===== src/rtl/ulpi_reg_arbiter.sv =====
// Round-robin arbiter sharing the ULPI PHY register port among N_CLIENTS requesters.
// One transaction in flight; a watchdog aborts requests the PHY never acknowledges.
module ulpi_reg_arbiter #(
  parameter int N_CLIENTS = 4,
  parameter int TIMEOUT   = 1023
) (
  input  logic                   CLK,
  input  logic                   RST,
  input  logic [N_CLIENTS-1:0]   C_REQ,
  input  logic [N_CLIENTS-1:0]   C_WR,
  input  logic [6*N_CLIENTS-1:0] C_ADDR,
  input  logic [8*N_CLIENTS-1:0] C_WDATA,
  output logic [N_CLIENTS-1:0]   C_ACK,
  output logic [7:0]             C_RDATA,
  output logic                   C_ERR,
  output logic                   BUSY,
  output logic [2:0]             GRANT_ID,
  output logic [5:0]             REG_ADDR,
  output logic [7:0]             REG_DATA_WRITE,
  output logic                   REG_WRITE_REQ,
  input  logic                   REG_WRITE_ACK,
  output logic                   REG_READ_REQ,
  input  logic                   REG_READ_ACK,
  input  logic [7:0]             REG_DATA_READ
);

  // Handshake: a client holds C_REQ (level) until it sees its one-cycle C_ACK;
  // on the PHY side REG_*_REQ stays high until the matching level ack or the
  // watchdog, and a new request is never issued while either ack is still high.

  typedef enum logic [1:0] {IDLE, ISSUE, RELEASE, DONE} state_t;

  localparam logic [15:0] TIMEOUT_W = 16'(TIMEOUT);

  state_t      state_q, state_d;
  logic [2:0]  grant_q, grant_d;
  logic [2:0]  last_q, last_d;
  logic        wr_q, wr_d;
  logic [5:0]  addr_q, addr_d;
  logic [7:0]  wdata_q, wdata_d;
  logic [7:0]  rdata_q, rdata_d;
  logic        wreq_q, wreq_d;
  logic        rreq_q, rreq_d;
  logic        err_q, err_d;
  logic [15:0] wd_q, wd_d;

  logic [7:0]  req8;
  logic        pick_vld;
  logic [2:0]  pick_id;
  logic        sel_wr;
  logic [5:0]  sel_addr;
  logic [7:0]  sel_wdata;
  logic        ack_match;
  int          idx;

  assign req8 = 8'(C_REQ);

  // Search upward from the client after the last grant, wrapping at N_CLIENTS.
  always_comb begin
    pick_vld = 1'b0;
    pick_id  = '0;
    idx      = 0;
    for (int off = 1; off <= N_CLIENTS; off++) begin
      idx = int'(last_q) + off;
      if (idx >= N_CLIENTS) idx = idx - N_CLIENTS;
      if (!pick_vld && req8[3'(idx)]) begin
        pick_vld = 1'b1;
        pick_id  = 3'(idx);
      end
    end
  end

  always_comb begin
    sel_wr    = 1'b0;
    sel_addr  = '0;
    sel_wdata = '0;
    for (int i = 0; i < N_CLIENTS; i++) begin
      if (pick_id == 3'(i)) begin
        sel_wr    = C_WR[i];
        sel_addr  = C_ADDR[6*i +: 6];
        sel_wdata = C_WDATA[8*i +: 8];
      end
    end
  end

  assign ack_match = wr_q ? REG_WRITE_ACK : REG_READ_ACK;

  always_comb begin
    state_d = state_q;
    grant_d = grant_q;
    last_d  = last_q;
    wr_d    = wr_q;
    addr_d  = addr_q;
    wdata_d = wdata_q;
    rdata_d = rdata_q;
    wreq_d  = wreq_q;
    rreq_d  = rreq_q;
    err_d   = err_q;
    wd_d    = wd_q;
    case (state_q)
      IDLE: begin
        if (pick_vld) begin
          grant_d = pick_id;
          last_d  = pick_id;
          wr_d    = sel_wr;
          addr_d  = sel_addr;
          if (sel_wr) wdata_d = sel_wdata;
          wreq_d  = sel_wr;
          rreq_d  = !sel_wr;
          wd_d    = '0;
          state_d = ISSUE;
        end
      end
      ISSUE: begin
        wd_d = wd_q + 16'd1;
        // An ack on the expiry edge still counts as success.
        if (ack_match) begin
          wreq_d  = 1'b0;
          rreq_d  = 1'b0;
          err_d   = 1'b0;
          if (!wr_q) rdata_d = REG_DATA_READ;
          state_d = RELEASE;
        end else if (wd_d == TIMEOUT_W) begin
          wreq_d  = 1'b0;
          rreq_d  = 1'b0;
          err_d   = 1'b1;
          rdata_d = 8'h00;
          state_d = RELEASE;
        end
      end
      RELEASE: begin
        if (!REG_WRITE_ACK && !REG_READ_ACK) state_d = DONE;
      end
      DONE: begin
        state_d = IDLE;
      end
      default: state_d = IDLE;
    endcase
  end

  always_ff @(posedge CLK) begin
    if (RST) begin
      state_q <= IDLE;
      grant_q <= '0;
      last_q  <= 3'(N_CLIENTS - 1);
      wr_q    <= 1'b0;
      addr_q  <= '0;
      wdata_q <= '0;
      rdata_q <= '0;
      wreq_q  <= 1'b0;
      rreq_q  <= 1'b0;
      err_q   <= 1'b0;
      wd_q    <= '0;
    end else begin
      state_q <= state_d;
      grant_q <= grant_d;
      last_q  <= last_d;
      wr_q    <= wr_d;
      addr_q  <= addr_d;
      wdata_q <= wdata_d;
      rdata_q <= rdata_d;
      wreq_q  <= wreq_d;
      rreq_q  <= rreq_d;
      err_q   <= err_d;
      wd_q    <= wd_d;
    end
  end

  always_comb begin
    C_ACK = '0;
    for (int i = 0; i < N_CLIENTS; i++) begin
      C_ACK[i] = (state_q == DONE) && (grant_q == 3'(i));
    end
  end

  assign C_ERR          = (state_q == DONE) && err_q;
  assign C_RDATA        = rdata_q;
  assign BUSY           = (state_q != IDLE);
  assign GRANT_ID       = grant_q;
  assign REG_ADDR       = addr_q;
  assign REG_DATA_WRITE = wdata_q;
  assign REG_WRITE_REQ  = wreq_q;
  assign REG_READ_REQ   = rreq_q;

endmodule


===== config.mk =====
export PLATFORM = ihp-sg13g2
export DESIGN_NAME = ulpi_reg_arbiter
export DESIGN_NICKNAME = d
export VERILOG_FILES = /design/src/rtl/ulpi_reg_arbiter.sv
export SDC_FILE = /design/constraint.sdc
export NUM_CORES = 1
export LEC_CHECK = 0
export ABC_AREA = 1
export BUFFER_PORTS_ARGS = -buffer_cell sg13g2_buf_2
export CAP_MARGIN = 20
export CORE_UTILIZATION = 53
export CTS_BUF_LIST = sg13g2_buf_2 sg13g2_buf_4 sg13g2_buf_8
export CTS_CLUSTER_DIAMETER = 80
export DETAILED_ROUTE_END_ITERATION = 12
export PLACE_DENSITY = 0.87
export SLEW_MARGIN = 25
export SYNTH_ARGS = -nofsm -noshare
export SYNTH_HDL_FRONTEND = slang
export SYNTH_SLANG_ARGS = --single-unit

===== constraint.sdc =====
create_clock -name CLK -period 2.1 [get_ports CLK]
set_input_delay 0.105 -clock CLK [delete_from_list [all_inputs] [get_ports CLK]]
set_output_delay 0.105 -clock CLK [all_outputs]
set_load 0.02 [all_outputs]

# Word-level counts from Yosys, hierarchy flattened
# Cells that the tools add are included.
[word_totals]
reg_bits = 50
input_bits = 76
output_inout_bits = 33
wordCells = 125
[classes]
addsub = 9
n_lt_le_gt_ge = 8
eq_ne = 14
n_mux = 55
n_reduce_logical = 28
[op_table]
columns = ["cell", "count"]
rows = [
  ["8-bit 2-to-1 mux", 7],
  ["16-bit one-hot mux with 2 select lines", 1],
  ["3-bit 2-to-1 mux", 8],
  ["6-bit 2-to-1 mux", 4],
  ["1-bit 2-to-1 mux", 23],
  ["3-bit by 5-bit < comparator with 1-bit output, second input constant", 4],
  ["16-bit by 1-bit adder with 16-bit output, second input constant", 1],
  ["16-bit by 10-bit equality test with 1-bit output, second input constant", 1],
  ["4-bit by 3-bit greater-or-equal comparator with 1-bit output, second input constant", 4],
  ["16-bit 2-to-1 mux", 1],
  ["1-bit binary-select mux with 3-bit select", 4],
  ["3-bit by 2-bit equality test with 1-bit output, second input constant", 4],
  ["3-bit AND reduction", 4],
  ["3-bit subtractor, second input constant", 4],
  ["1-bit logical AND", 9],
  ["3-bit by 2-bit adder with 4-bit output, second input constant", 2],
  ["2-bit 2-to-1 mux", 4],
  ["2-bit one-hot mux with 4 select lines", 1],
  ["3-bit by 1-bit equality test with 1-bit output, second input constant", 2],
  ["1-bit logical NOT", 6],
  ["3-bit logical NOT", 2],
  ["2-bit != test, second input constant", 3],
  ["2-bit AND reduction", 3],
  ["2-bit nonzero test", 3],
  ["other kinds (7)", 9],
]

# Longest topological paths before layout
# Gate-level depths: netlist (run 1).
[logic_depth]
ltp_word = 24
mapped_depth = 19
mapped_depth_nobuf = 18

# Worst setup path after synthesis (run 1)
# OpenSTA, ideal clock, no wires.
[synth_path]
path_kind = "register -> register"
from = "reg wd_q[0]"
to = "reg rdata_q[0], in the netlist C_RDATA[0]"
setup_time_ns = 0.119
arrival_ns = 1.749
required_ns = 1.981
setup_slack_ns = 0.231
stages_incl_launch_ff = 16
n_path_buf = 0
synth_period_minus_slack_ns = 1.869
cell_sequence = "dfrbpq_1 > nand2_2 > nor2_2 > nand4_1 > nor3_2 > nand3_1 > nor2_2 > nand3_1 > xnor2_1 > nor2_2 > nand2_2 > nand2_2 > nand2_2 > nor2_2 > nor2_1 > nor2_2"
[synth_via]
elab_chain_len = 4
[synth_rtl]
columns = ["element", "line_no", "text"]
rows = [
  ["from (decl)", "45", "logic [15:0] wd_q, wd_d;"],
  ["from (signal assigned)", "165", "wd_q <= wd_d;"],
  ["16-bit by 1-bit adder with 16-bit output", "115", "wd_d = wd_q + 16'd1;"],
  ["16-bit by 10-bit equality test with 1-bit output", "123", "end else if (wd_d == TIMEOUT_W) begin"],
  ["2-bit nonzero test (no source line)", "-", ""],
  ["3-bit AND reduction (no source line)", "-", ""],
  ["to (signal assigned)", "161", "rdata_q <= rdata_d;"],
  ["to (decl)", "41", "logic [7:0] rdata_q, rdata_d;"],
]
# Every way passes these cells.
# A chain may end at the register's enable or synchronous reset.

# Worst setup path in the final report (run 1)
[layout_path]
from = "reg last_q[0]"
to = "reg wdata_q[5], in the netlist REG_DATA_WRITE[5]"
[layout_via]
elab_chain_len = 22
word_cells_on_any_way = 55
cone_classes = "add/sub: 8; order compare: 4; eq/ne: 3; mux: 32; reduce/logical: 8"
[layout_rtl]
columns = ["element", "line_no", "text"]
rows = [
  ["from (decl)", "37", "logic [2:0] last_q, last_d;"],
  ["from (signal assigned)", "145", "last_q <= 3'(N_CLIENTS - 1);"],
  ["from (signal assigned)", "157", "last_q <= last_d;"],
  ["3-bit by 1-bit adder with 4-bit output", "64", "idx = int'(last_q) + off;"],
  ["4-bit by 3-bit greater-or-equal comparator with 1-bit output / 3-bit subtractor (equally long branches)", "65", "if (idx >= N_CLIENTS) idx = idx - N_CLIENTS;"],
  ["3-bit 2-to-1 mux", "65", ""],
  ["1-bit binary-select mux with 3-bit select", "66", "if (!pick_vld && req8[3'(idx)]) begin"],
  ["1-bit 2-to-1 mux (implied by the code) (2 in a row)", "66", ""],
  ["1-bit 2-to-1 mux", "66", ""],
  ["1-bit logical NOT", "66", ""],
  ["1-bit logical AND", "66", ""],
  ["[2 not listed]", "-", ""],
  ["1-bit logical AND", "66", ""],
  ["1-bit 2-to-1 mux", "66", ""],
  ["1-bit logical NOT", "66", ""],
  ["1-bit logical AND", "66", ""],
  ["3-bit 2-to-1 mux", "66", ""],
  ["3-bit logical NOT", "78", "if (pick_id == 3'(i)) begin"],
  ["1-bit 2-to-1 mux (4 in a row)", "78", ""],
  ["3-bit AND reduction (no source line)", "-", ""],
  ["to (signal assigned)", "160", "wdata_q <= wdata_d;"],
  ["to (decl)", "40", "logic [7:0] wdata_q, wdata_d;"],
]
# Several ways; a longest one is shown, not always the timed one. The select of a mux whose other input is x is not followed.

==> results of run 1 <==
==> sequential cells by signal, summed over array words and instances, names as in the netlist <==
| name | flops |
|---|---|
| wr_q | 1 |
| REG_WRITE_REQ | 1 |
| REG_DATA_WRITE | 8 |
| wd_q | 16 |
| C_RDATA | 8 |
| state_q | 2 |
| REG_READ_REQ | 1 |
| GRANT_ID | 2 |
| REG_ADDR | 6 |
| err_q | 1 |
| last_q | 2 |
==> power by group through the flow <==
stage | Combinational, W | Clock, W | Sequential, W
6_report | 0.00194 | 0.000343 | 0.00156
5_1_grt | 0.00214 | 0.000390 | 0.00158
4_1_cts | 0.00169 | 0.000353 | 0.00156
3_5_place_dp | 0.00165 | 0 | 0.00157
3_3_place_gp | 0.00157 | 0 | 0.00156
2_1_floorplan | 0.00112 | 0 | 0.00162
==> critical path, stage by stage (launching register included) <==
cell      delay, ns
dfrbpq_2       0.21
buf_8          0.09
o21ai_1        0.15
nand2_1        0.09
o21ai_1        0.10
nor2_2         0.08
o21ai_1        0.14
nand3_1        0.22
buf_1          0.12
nor2_1         0.09
a22oi_1        0.12
nand2_1        0.08
nand2_2        0.11
inv_4          0.08
nand2b_1       0.09
a21oi_1        0.09
==> cells in the mapped netlist <==
| cell | instances |
|---|---|
| xnor2_1 | 4 |
| nand2b_1 | 11 |
| o21ai_1 | 22 |
| nor2b_1 | 10 |
| dfrbpq_1 | 48 |
| nand2_1 | 91 |
| nor4_1 | 1 |
| nand4_1 | 11 |
| nor3_1 | 7 |
| buf_2 | 1 |
| inv_1 | 31 |
| tiehi | 1 |
| nor3_2 | 1 |
| nor2_2 | 13 |
| nor2_1 | 34 |
| a221oi_1 | 5 |
| and2_1 | 10 |
| buf_4 | 1 |
| a21oi_1 | 41 |
| xor2_1 | 1 |
| tielo | 1 |
| a22oi_1 | 19 |
| buf_1 | 13 |
| nand3_1 | 13 |
| nor2b_2 | 1 |
| nand2_2 | 5 |
==> routing by layer <==
metal / wire length (um) / vias up
Metal1: - / 1691
Metal2: 6574 / 1421
Metal3: 5429 / 132
Metal4: 657 / 0
Metal5: 0 / -
==> kinds of logic (layout without fill, tap and decap cells) <==
group,after synthesis,count (layout),share of synthesized area [%]
and+or+nand+nor,208,208,32.55
AOI/OAI and AO/OA,87,87,16.04
DFF,48,48,44.36
buffers and inverters,46,190,5.408
xor gates and xnor gates,5,5,1.369
other,2,49,0.2738
==> repair_timing <==
action                                 4_1_cts  5_1_grt
gates resized for setup                      1       26
pin swaps                                    1       13
setup buffers                                3       14
setup endpoints to repair                   10       25
hold buffers                                 0        1
endpoints found under the hold margin        0        1
==> area by class of cell <==
| class | count | share of cell area (%) |
|---|---|---|
| multi-input cells | 300 | 37.71 |
| flip-flops and latches | 48 | 33.51 |
| repair buffers | 150 | 19.35 |
| tie cells | 49 | 5.049 |
| inverters | 31 | 2.524 |
| clock buffers | 9 | 1.855 |
==> path summary, 6_finish.rpt <==
kind,from,endpoint
hold reg to reg,err_q,err_q
setup / recovery,last_q[0],REG_DATA_WRITE[5]
hold / removal,REG_WRITE_ACK,state_q[0]
setup reg to reg,last_q[0],REG_DATA_WRITE[5]
==> placed cells by master, fill, tap and decap left out <==
cell,synthesis,final
and2_1,10,10
a22oi_1,19,19
nand2_1,91,90
inv_4,0,1
a21oi_1,41,41
buf_1,13,28
nand3_1,13,13
buf_4,1,12
tielo,1,1
o21ai_1,22,22
buf_8,0,2
xnor2_1,4,4
nor4_1,1,1
nor2_2,13,14
xor2_1,1,1
nor2b_1,10,10
nand4_1,11,11
nor3_2,1,1
a221oi_1,5,5
buf_2,1,116
nand2b_1,11,11
tiehi,1,48
nor3_1,7,7
nor2b_2,1,1
inv_1,31,28
inv_2,0,2
dfrbpq_1,48,43
nand2_2,5,6
dlygate4sd3_1,0,1
dfrbpq_2,0,5
nor2_1,34,33
==> metrics by stage <==
stage,util [%],hold WS (ns)
6_report,72.13,0.1141
5_1_grt,72.13,0.1090
4_1_cts,69.97,0.002208
3_5_place_dp,68.38,0.2443
3_3_place_gp,68.38,0.2410
2_1_floorplan,-,0.2545
==> impl_metrics.tcl, run 1 <==
set metrics [dict create \
    status "completed" \
    ant_nets 0 \
    initial_utilization_pct 54.29 \
    p_seq_share_pct 40.7 \
    avgSynthCellArea_um2 13.39 \
    netSwitchingPower_w 0.001379 \
    yosysUniqueCellTypes 26 \
    routed_wl_um 12660 \
    cellLeakagePower_nw 205.6 \
    htree_levels 3 \
    p_int_w 0.002462 \
    hold_viol 0 \
    maxCapViolCount 0 \
    post_drt_wl_per_cell_um 21.57 \
    cts_root_buf "buf_4" \
    r2r_slack_ns 0.08 \
    metal2_usage_pct 23.90 \
    grt_usage_pct 9.438 \
    dr.first_iter.drc_count 267 \
    core_um2 9765 \
    finalCriticalPeriod_ns 2.016 \
    ys_seq_elements 48 \
    grt_overflow 0 \
    critPathKind "flop to flop" \
    vias 3244 \
    hold_class "primary input to flop" \
    start_kind "flop" \
    endpoint_kind "flop" \
    grt-busiest-layer "Metal2" \
    fill_cells 482 \
    max_freq_mhz 495.9 \
    die_x_um 135.0 \
    grt_pass1_wl_um 19360 \
    grt_pass1_vias 3215 \
    clock_skew_ns 0.004312 \
    nets 665 \
    place.gp.congestion 0.5924 \
    whs_path_depth 4 \
    register_area_um2 2361 \
    post-route-drc-count 0 \
    slew_headroom_pct 88.34 \
    pwr_density_cell_nw_per_um2 545.5 \
    design_area_um2 7044 \
    clk_pin_slew_worst_paths_ns 0.05 \
    p_comb_share_pct 50.4 \
    drv_fanout 0 \
    place_area_um2 6677 \
    synthCells 396 \
    yosys-top-cells-area "dfrbpq_1, nand2_1, a21oi_1, nor2_1, a22oi_1" \
    dp_cells 560 \
    multi_input_area_um2 2656 \
    pre_cts_slack_ns -0.03986 \
    cts_tree "built" \
    tap_cells 0 \
    synth_area_um2 5302 \
    fin_setup_tns_ns 0 \
    io_buffer_count 107 \
    required_ns 2.19 \
    cts-buffers-inserted 9 \
    totalPowerFinal_w 0.003842 \
    worst_slew_pin_slew_ns 0.2923 \
    grt_max_degree 9 \
    clkPwrFrac_pct 8.9 \
    num_rows 26 \
    antenna_found_initial 0 \
    finalSetupViolCount 0 \
    dpl.hpwl_um 10070 \
    worstSkewPairLatency_ns 0.22 \
    ioPinCount 109 \
    synth.top_cell.area_share_pct 44.36 \
    synth_warnings 1 \
    metal4_usage_pct 0.5968 \
    use_metal3_pct 14.43 \
    via_per_inst 5.526 \
    p_sw_share_pct 35.90 \
    setup_slack_ns 0.08366 \
    seq_area_frac_synth_pct 44.36 \
    yosys.area.top_type "dfrbpq_1" \
    worstPathArrival_ns 2.11 \
    post-route-period-util_pct 96.02 \
    clock_sinks 48 \
    fp.dieArea_um2 18230 \
    first_pass_iters 5 \
    cts_max_path_buffers 2 \
    drv_slew 0 \
    reg2regPathDepth 15 \
    area_delta_synth_final_pct 32.85 \
    die_h_um 135.0 \
    stdcell_count 587 \
    path_max_fanout 8 \
    drive_above_1_share_pct 27.26 \
    ir_drop_mv 5.733 \
    insertedDiodeCount 0 \
]
Power figures use the tool's default switching activity.
==> run 2: changes to the inputs <==
--- a/config.mk
+++ b/config.mk
@@ -6,13 +6,16 @@
 export NUM_CORES = 1
 export LEC_CHECK = 0
 export ABC_AREA = 1
+export ABC_CLOCK_PERIOD_IN_PS = 2100
 export BUFFER_PORTS_ARGS = -buffer_cell sg13g2_buf_2
 export CAP_MARGIN = 20
 export CORE_UTILIZATION = 53
 export CTS_BUF_LIST = sg13g2_buf_2 sg13g2_buf_4 sg13g2_buf_8
 export CTS_CLUSTER_DIAMETER = 80
+export CTS_CLUSTER_SIZE = 6
 export DETAILED_ROUTE_END_ITERATION = 12
 export PLACE_DENSITY = 0.87
+export RECOVER_POWER = 50
 export SLEW_MARGIN = 25
 export SYNTH_ARGS = -nofsm -noshare
 export SYNTH_HDL_FRONTEND = slang
==> impl_metrics.tcl, run 2 (synthesis results as in run 1) <==
set metrics [dict create \
    r2r_slack_ns 0.07 \
    place_area_um2 6677 \
    fp.dieArea_um2 18230 \
    metal4_length_um 629 \
    p_sw_share_pct 36.14 \
    drive_above_1_share_pct 21.81 \
    num_rows 26 \
    worstPathCellList "buf_8 -> o21ai_1 -> nand2_1 -> o21ai_1 -> nor2_2 -> o21ai_1 -> nand3_1 -> buf_1 -> nor2_1 -> a22oi_1 -> nand2_1 -> nand2_2 -> inv_4 -> nand2b_1 -> a21oi_1" \
    critPathMaxStageDelay_ns 0.23 \
    endpoint_kind "flop" \
    grt_max_degree 9 \
    grt_usage_pct 9.438 \
    insertedDiodeCount 0 \
    clkPwrFrac_pct 9.0 \
    clock_skew_ns 0.005072 \
    cts-buffers-inserted 9 \
    cellLeakagePower_nw 205.3 \
    post_drt_wl_per_cell_um 21.59 \
    dpl.hpwl_um 10070 \
    maxCapViolCount 0 \
    netSwitchingPower_w 0.001379 \
    tap_cells 0 \
    drv_slew 0 \
    slew_headroom_pct 88.76 \
    worstSkewPairLatency_ns 0.22 \
    dr.first_iter.drc_count 250 \
    hold_class "primary input to flop" \
    hold_viol 0 \
    whs_ns 0.1142 \
    grt_overflow 0 \
    p_seq_share_pct 40.9 \
    layout_common_cells "nand2_1, buf_2, buf_1" \
    antenna_found_initial 0 \
    post-route-drc-count 0 \
    nets 665 \
    max_freq_mhz 493.7 \
    via_per_inst 5.554 \
    die_h_um 135.0 \
    grt_pass1_vias 3215 \
    largest-register "wd_q" \
    status "completed" \
    place.gp.congestion 0.5924 \
    required_ns 2.19 \
    ir_drop_mv 5.746 \
    area_delta_synth_final_pct 31.76 \
    crit_top_cell "o21ai_1" \
    clk_pin_slew_worst_paths_ns 0.05 \
    p_int_w 0.002437 \
    p_comb_share_pct 50.0 \
    largest_register_ffs 16 \
    routed_wl_um 12680 \
    path_max_fanout 8 \
    whs_path_depth 4 \
    ant_nets 0 \
    design_area_um2 6985 \
    first_pass_iters 4 \
    initial_utilization_pct 54.29 \
    cts_tree "built" \
    drv_fanout 0 \
    die_x_um 135.0 \
    mostFrequentLayoutCell "nand2_1" \
    ioPinCount 109 \
    fin_setup_tns_ns 0 \
    grt_pass1_wl_um 19360 \
    final_util_pct 71.53 \
    worstPathArrival_ns 2.12 \
    wl_metal3_um 5441 \
    cpMaxStageDelayCell "nand3_1" \
    clock_sinks 48 \
    finalSetupViolCount 0 \
    detail_route.wirelength.metal2_um 6601 \
    core_um2 9765 \
    critPathKind "flop to flop" \
    cts_root_buf "buf_4" \
    io_buffer_count 107 \
    dp_cells 560 \
    post-route-period-util_pct 96.45 \
    htree_levels 3 \
    finalCriticalPeriod_ns 2.025 \
    worst_slew_pin_slew_ns 0.2819 \
    stdcell_count 587 \
    fill_cells 498 \
    cts_max_path_buffers 2 \
    reg2regPathDepth 15 \
    pwr_density_cell_nw_per_um2 546.2 \
    vias 3260 \
    start_kind "flop" \
]
run 2: changes by cell type in the layout (fill, tap and decap cells not counted):
cell   change
buf_1     +32
buf_2     -32
run 2: worst paths after layout:
check	startpoint	to
worst max register to register	last_q[0]	REG_DATA_WRITE[5]
worst max-delay path	last_q[0]	REG_DATA_WRITE[5]
worst min register to register	err_q	err_q
worst min-delay path	REG_WRITE_ACK	state_q[0]
run 2: stage by stage:
step | setup slack, ns | power, W
floorplan | 0.2314 | 0.002742
global placement | 0.09381 | 0.003135
detailed placement | -0.03986 | 0.003225
CTS | 0.02786 | 0.003595
global route | -0.09007 | 0.004079
finish | 0.07455 | 0.003816
run 2: power by group through the flow:
stage	clock network, W	logic, W	registers [W]
after floorplan	0	0.00112	0.00162
after detailed placement	0	0.00165	0.00157
final	0.000344	0.00191	0.00156
after CTS	0.000353	0.00169	0.00156
after global routing	0.000390	0.00211	0.00158
after global placement	0	0.00157	0.00156
run 2: per-layer routing:
metal	share of wire (%)	GRT usage [%]	vias up
Metal2	52	23.90	1433
Metal4	5.0	0.5968	2
Metal1	-	-	1690
Metal5	0.032	0	-
Metal3	43	14.43	135
run 2: cell type report:
class	instances	area [um^2]	share of cell area, %
tie cells	49	355.6	5.091
clock buffers	9	130.6	1.870
inverters	31	177.8	2.545
multi-input cells	300	2656	38.03
flip-flops and latches	48	2361	33.79
repair buffers	150	1305	18.68
run 2: what timing repair did:
item	in CTS	in global routing
setup endpoints to repair	10	25
resized for setup	1	26
endpoints found under the hold margin	0	1
hold buffers	0	1
pin swaps	1	13
setup buffers	3	14
run 2: critical path: cells and delay by family (launching register included):
kind | cells | cell delay (ns)
simple gates | 7 | 0.79
compound gates | 5 | 0.60
buf+inv | 3 | 0.28
flops | 1 | 0.21
==> run 3: changes to the inputs <==
--- a/config.mk
+++ b/config.mk
@@ -16,6 +16,7 @@
 export DETAILED_ROUTE_END_ITERATION = 12
 export PLACE_DENSITY = 0.87
 export RECOVER_POWER = 50
+export REMOVE_ABC_BUFFERS = 1
 export SLEW_MARGIN = 25
 export SYNTH_ARGS = -nofsm -noshare
 export SYNTH_HDL_FRONTEND = slang
==> impl_metrics.tcl, run 3 (synthesis results as in run 1) <==
set metrics [dict create \
    totalPowerFinal_w 0.003616 \
    mostFrequentLayoutCell "nand2_1" \
    final_util_pct 70.16 \
    ant_nets 0 \
    first_pass_iters 5 \
    metal2_usage_pct 21.90 \
    cellLeakagePower_nw 216.5 \
    max_freq_mhz 505.5 \
    critPathMaxStageDelay_ns 0.23 \
    pwr_density_cell_nw_per_um2 527.8 \
    initial_utilization_pct 54.29 \
    worst_slew_pin_slew_ns 0.1854 \
    r2r_slack_ns 0.12 \
    antenna_found_initial 0 \
    drv_slew 0 \
    layout_common_cells "nand2_1, buf_2, buf_1" \
    fin_setup_tns_ns 0 \
    dr.first_iter.drc_count 221 \
    use_metal3_pct 14.67 \
    status "completed" \
    endpoint_kind "flop" \
    cpMaxStageDelayCell "dfrbpq_2" \
    maxCapViolCount 0 \
    ir_drop_mv 6.272 \
    routed_wl_um 11920 \
    die_h_um 135.0 \
    required_ns 2.21 \
    worstPathCellList "inv_1 -> o21ai_1 -> o21ai_1 -> nor2_1 -> nand2_1 -> nor2b_1 -> nor2_1 -> o21ai_1 -> buf_2 -> nor2_1 -> buf_1 -> buf_1 -> nand2_1 -> nand2_1 -> a221oi_1 -> a21oi_1" \
    die_x_um 135.0 \
    place.gp.congestion 0.6239 \
    largest-register "wd_q" \
    htree_levels 3 \
    grt_usage_pct 8.942 \
    drv_fanout 0 \
    start_kind "flop" \
    finalCriticalPeriod_ns 1.978 \
    cts_root_buf "buf_4" \
    dpl.hpwl_um 9784 \
    tap_cells 0 \
    core_um2 9765 \
    slew_headroom_pct 92.60 \
    grt_max_degree 9 \
    grt_pass1_vias 3058 \
    fp.dieArea_um2 18230 \
    critPathKind "flop to flop" \
    grt_pass1_wl_um 18220 \
    rr_endpoint "REG_ADDR[5]" \
    hold_class "primary input to flop" \
    area_delta_synth_final_pct 29.23 \
    holdPathEnd "wd_q[8]" \
    cts_max_path_buffers 2 \
    reg2regPathDepth 16 \
    post-route-period-util_pct 94.20 \
    worstPathArrival_ns 2.09 \
    clk_pin_slew_worst_paths_ns 0.05 \
    clock_skew_ns 0.005619 \
    cts_tree "built" \
    drive_above_1_share_pct 19.90 \
    cts-buffers-inserted 9 \
    min-delay-start "RST" \
    r2r-start "last_q[0]" \
    insertedDiodeCount 0 \
    fill_cells 490 \
    finalSetupViolCount 0 \
    metal4_usage_pct 0 \
    nets 656 \
    post_drt_wl_per_cell_um 20.63 \
    clock_sinks 48 \
    io_buffer_count 107 \
    via_per_inst 5.349 \
    grt_overflow 0 \
    grt-busiest-layer "Metal2" \
    path_max_fanout 7 \
    largest_register_ffs 16 \
    vias 3092 \
    hold_viol 0 \
    post-route-drc-count 0 \
    num_rows 26 \
    worstSkewPairLatency_ns 0.23 \
    ioPinCount 109 \
    whs_path_depth 2 \
]
[run 3: power breakdown]
part	total, W	switching [W]	internal, W
combinational	0.00171	0.00103	0.000674
clock	0.000355	0.000197	0.000158
sequential	0.00155	0.0000748	0.00148
total	0.00362	0.00131	0.00231
[run 3: worst max-delay path: cells and delay by family, from the launching register on]
kind / cells / cell delay [ns]
AND/OR/NAND/NOR: 7 / 0.54
buffers and inverters: 4 / 0.51
AO/OA/AOI/OAI: 5 / 0.58
flip-flops: 1 / 0.23
[run 3: final cells by class]
cell class                      count  area [um^2]  area share (%)
Inverter                           31        174.2           2.542
Clock buffer                        9        130.6           1.907
Sequential cell                    48         2355           34.38
Tie cell                           49        355.6           5.191
Timing Repair Buffer              141         1183           17.27
Multi-Input combinational cell    300         2653           38.72
[run 3: repair_timing]
action | in CTS | in global routing
setup buffers | 0 | 6
resized for setup | 0 | 9
hold endpoints to repair | 0 | 0
endpoints found under the setup margin | 0 | 24
hold buffers | 0 | 0
[run 3: through the flow]
step,setup WS [ns],cells,instance area (um^2),hold WS (ns)
2_1_floorplan,-0.005789,428,5525,0.1577
4_1_cts,0.01332,572,6829,0.03597
3_3_place_gp,0.1602,563,6699,0.2775
3_5_place_dp,0.03761,563,6699,0.2855
6_report,0.1218,578,6851,0.03666
5_1_grt,-0.07725,578,6851,0.03236
[run 3: worst max-delay path by stage]
stage / startpoint / to / cells past startpoint
floorplan: last_q[0] / REG_DATA_WRITE[0] / 15
global placement: last_q[0] / REG_DATA_WRITE[0] / 15
detailed placement: last_q[0] / REG_DATA_WRITE[4] / 15
CTS: last_q[0] / REG_DATA_WRITE[4] / 15
global route: wd_q[1] / C_RDATA[6] / 17
finish: last_q[0] / REG_ADDR[5] / 16
[run 3: per-layer routing]
metal | up-vias | routed length [um]
Metal1 | 1677 | -
Metal2 | 1354 | 6181
Metal3 | 61 | 5461
Metal4 | 0 | 280
Metal5 | - | 0
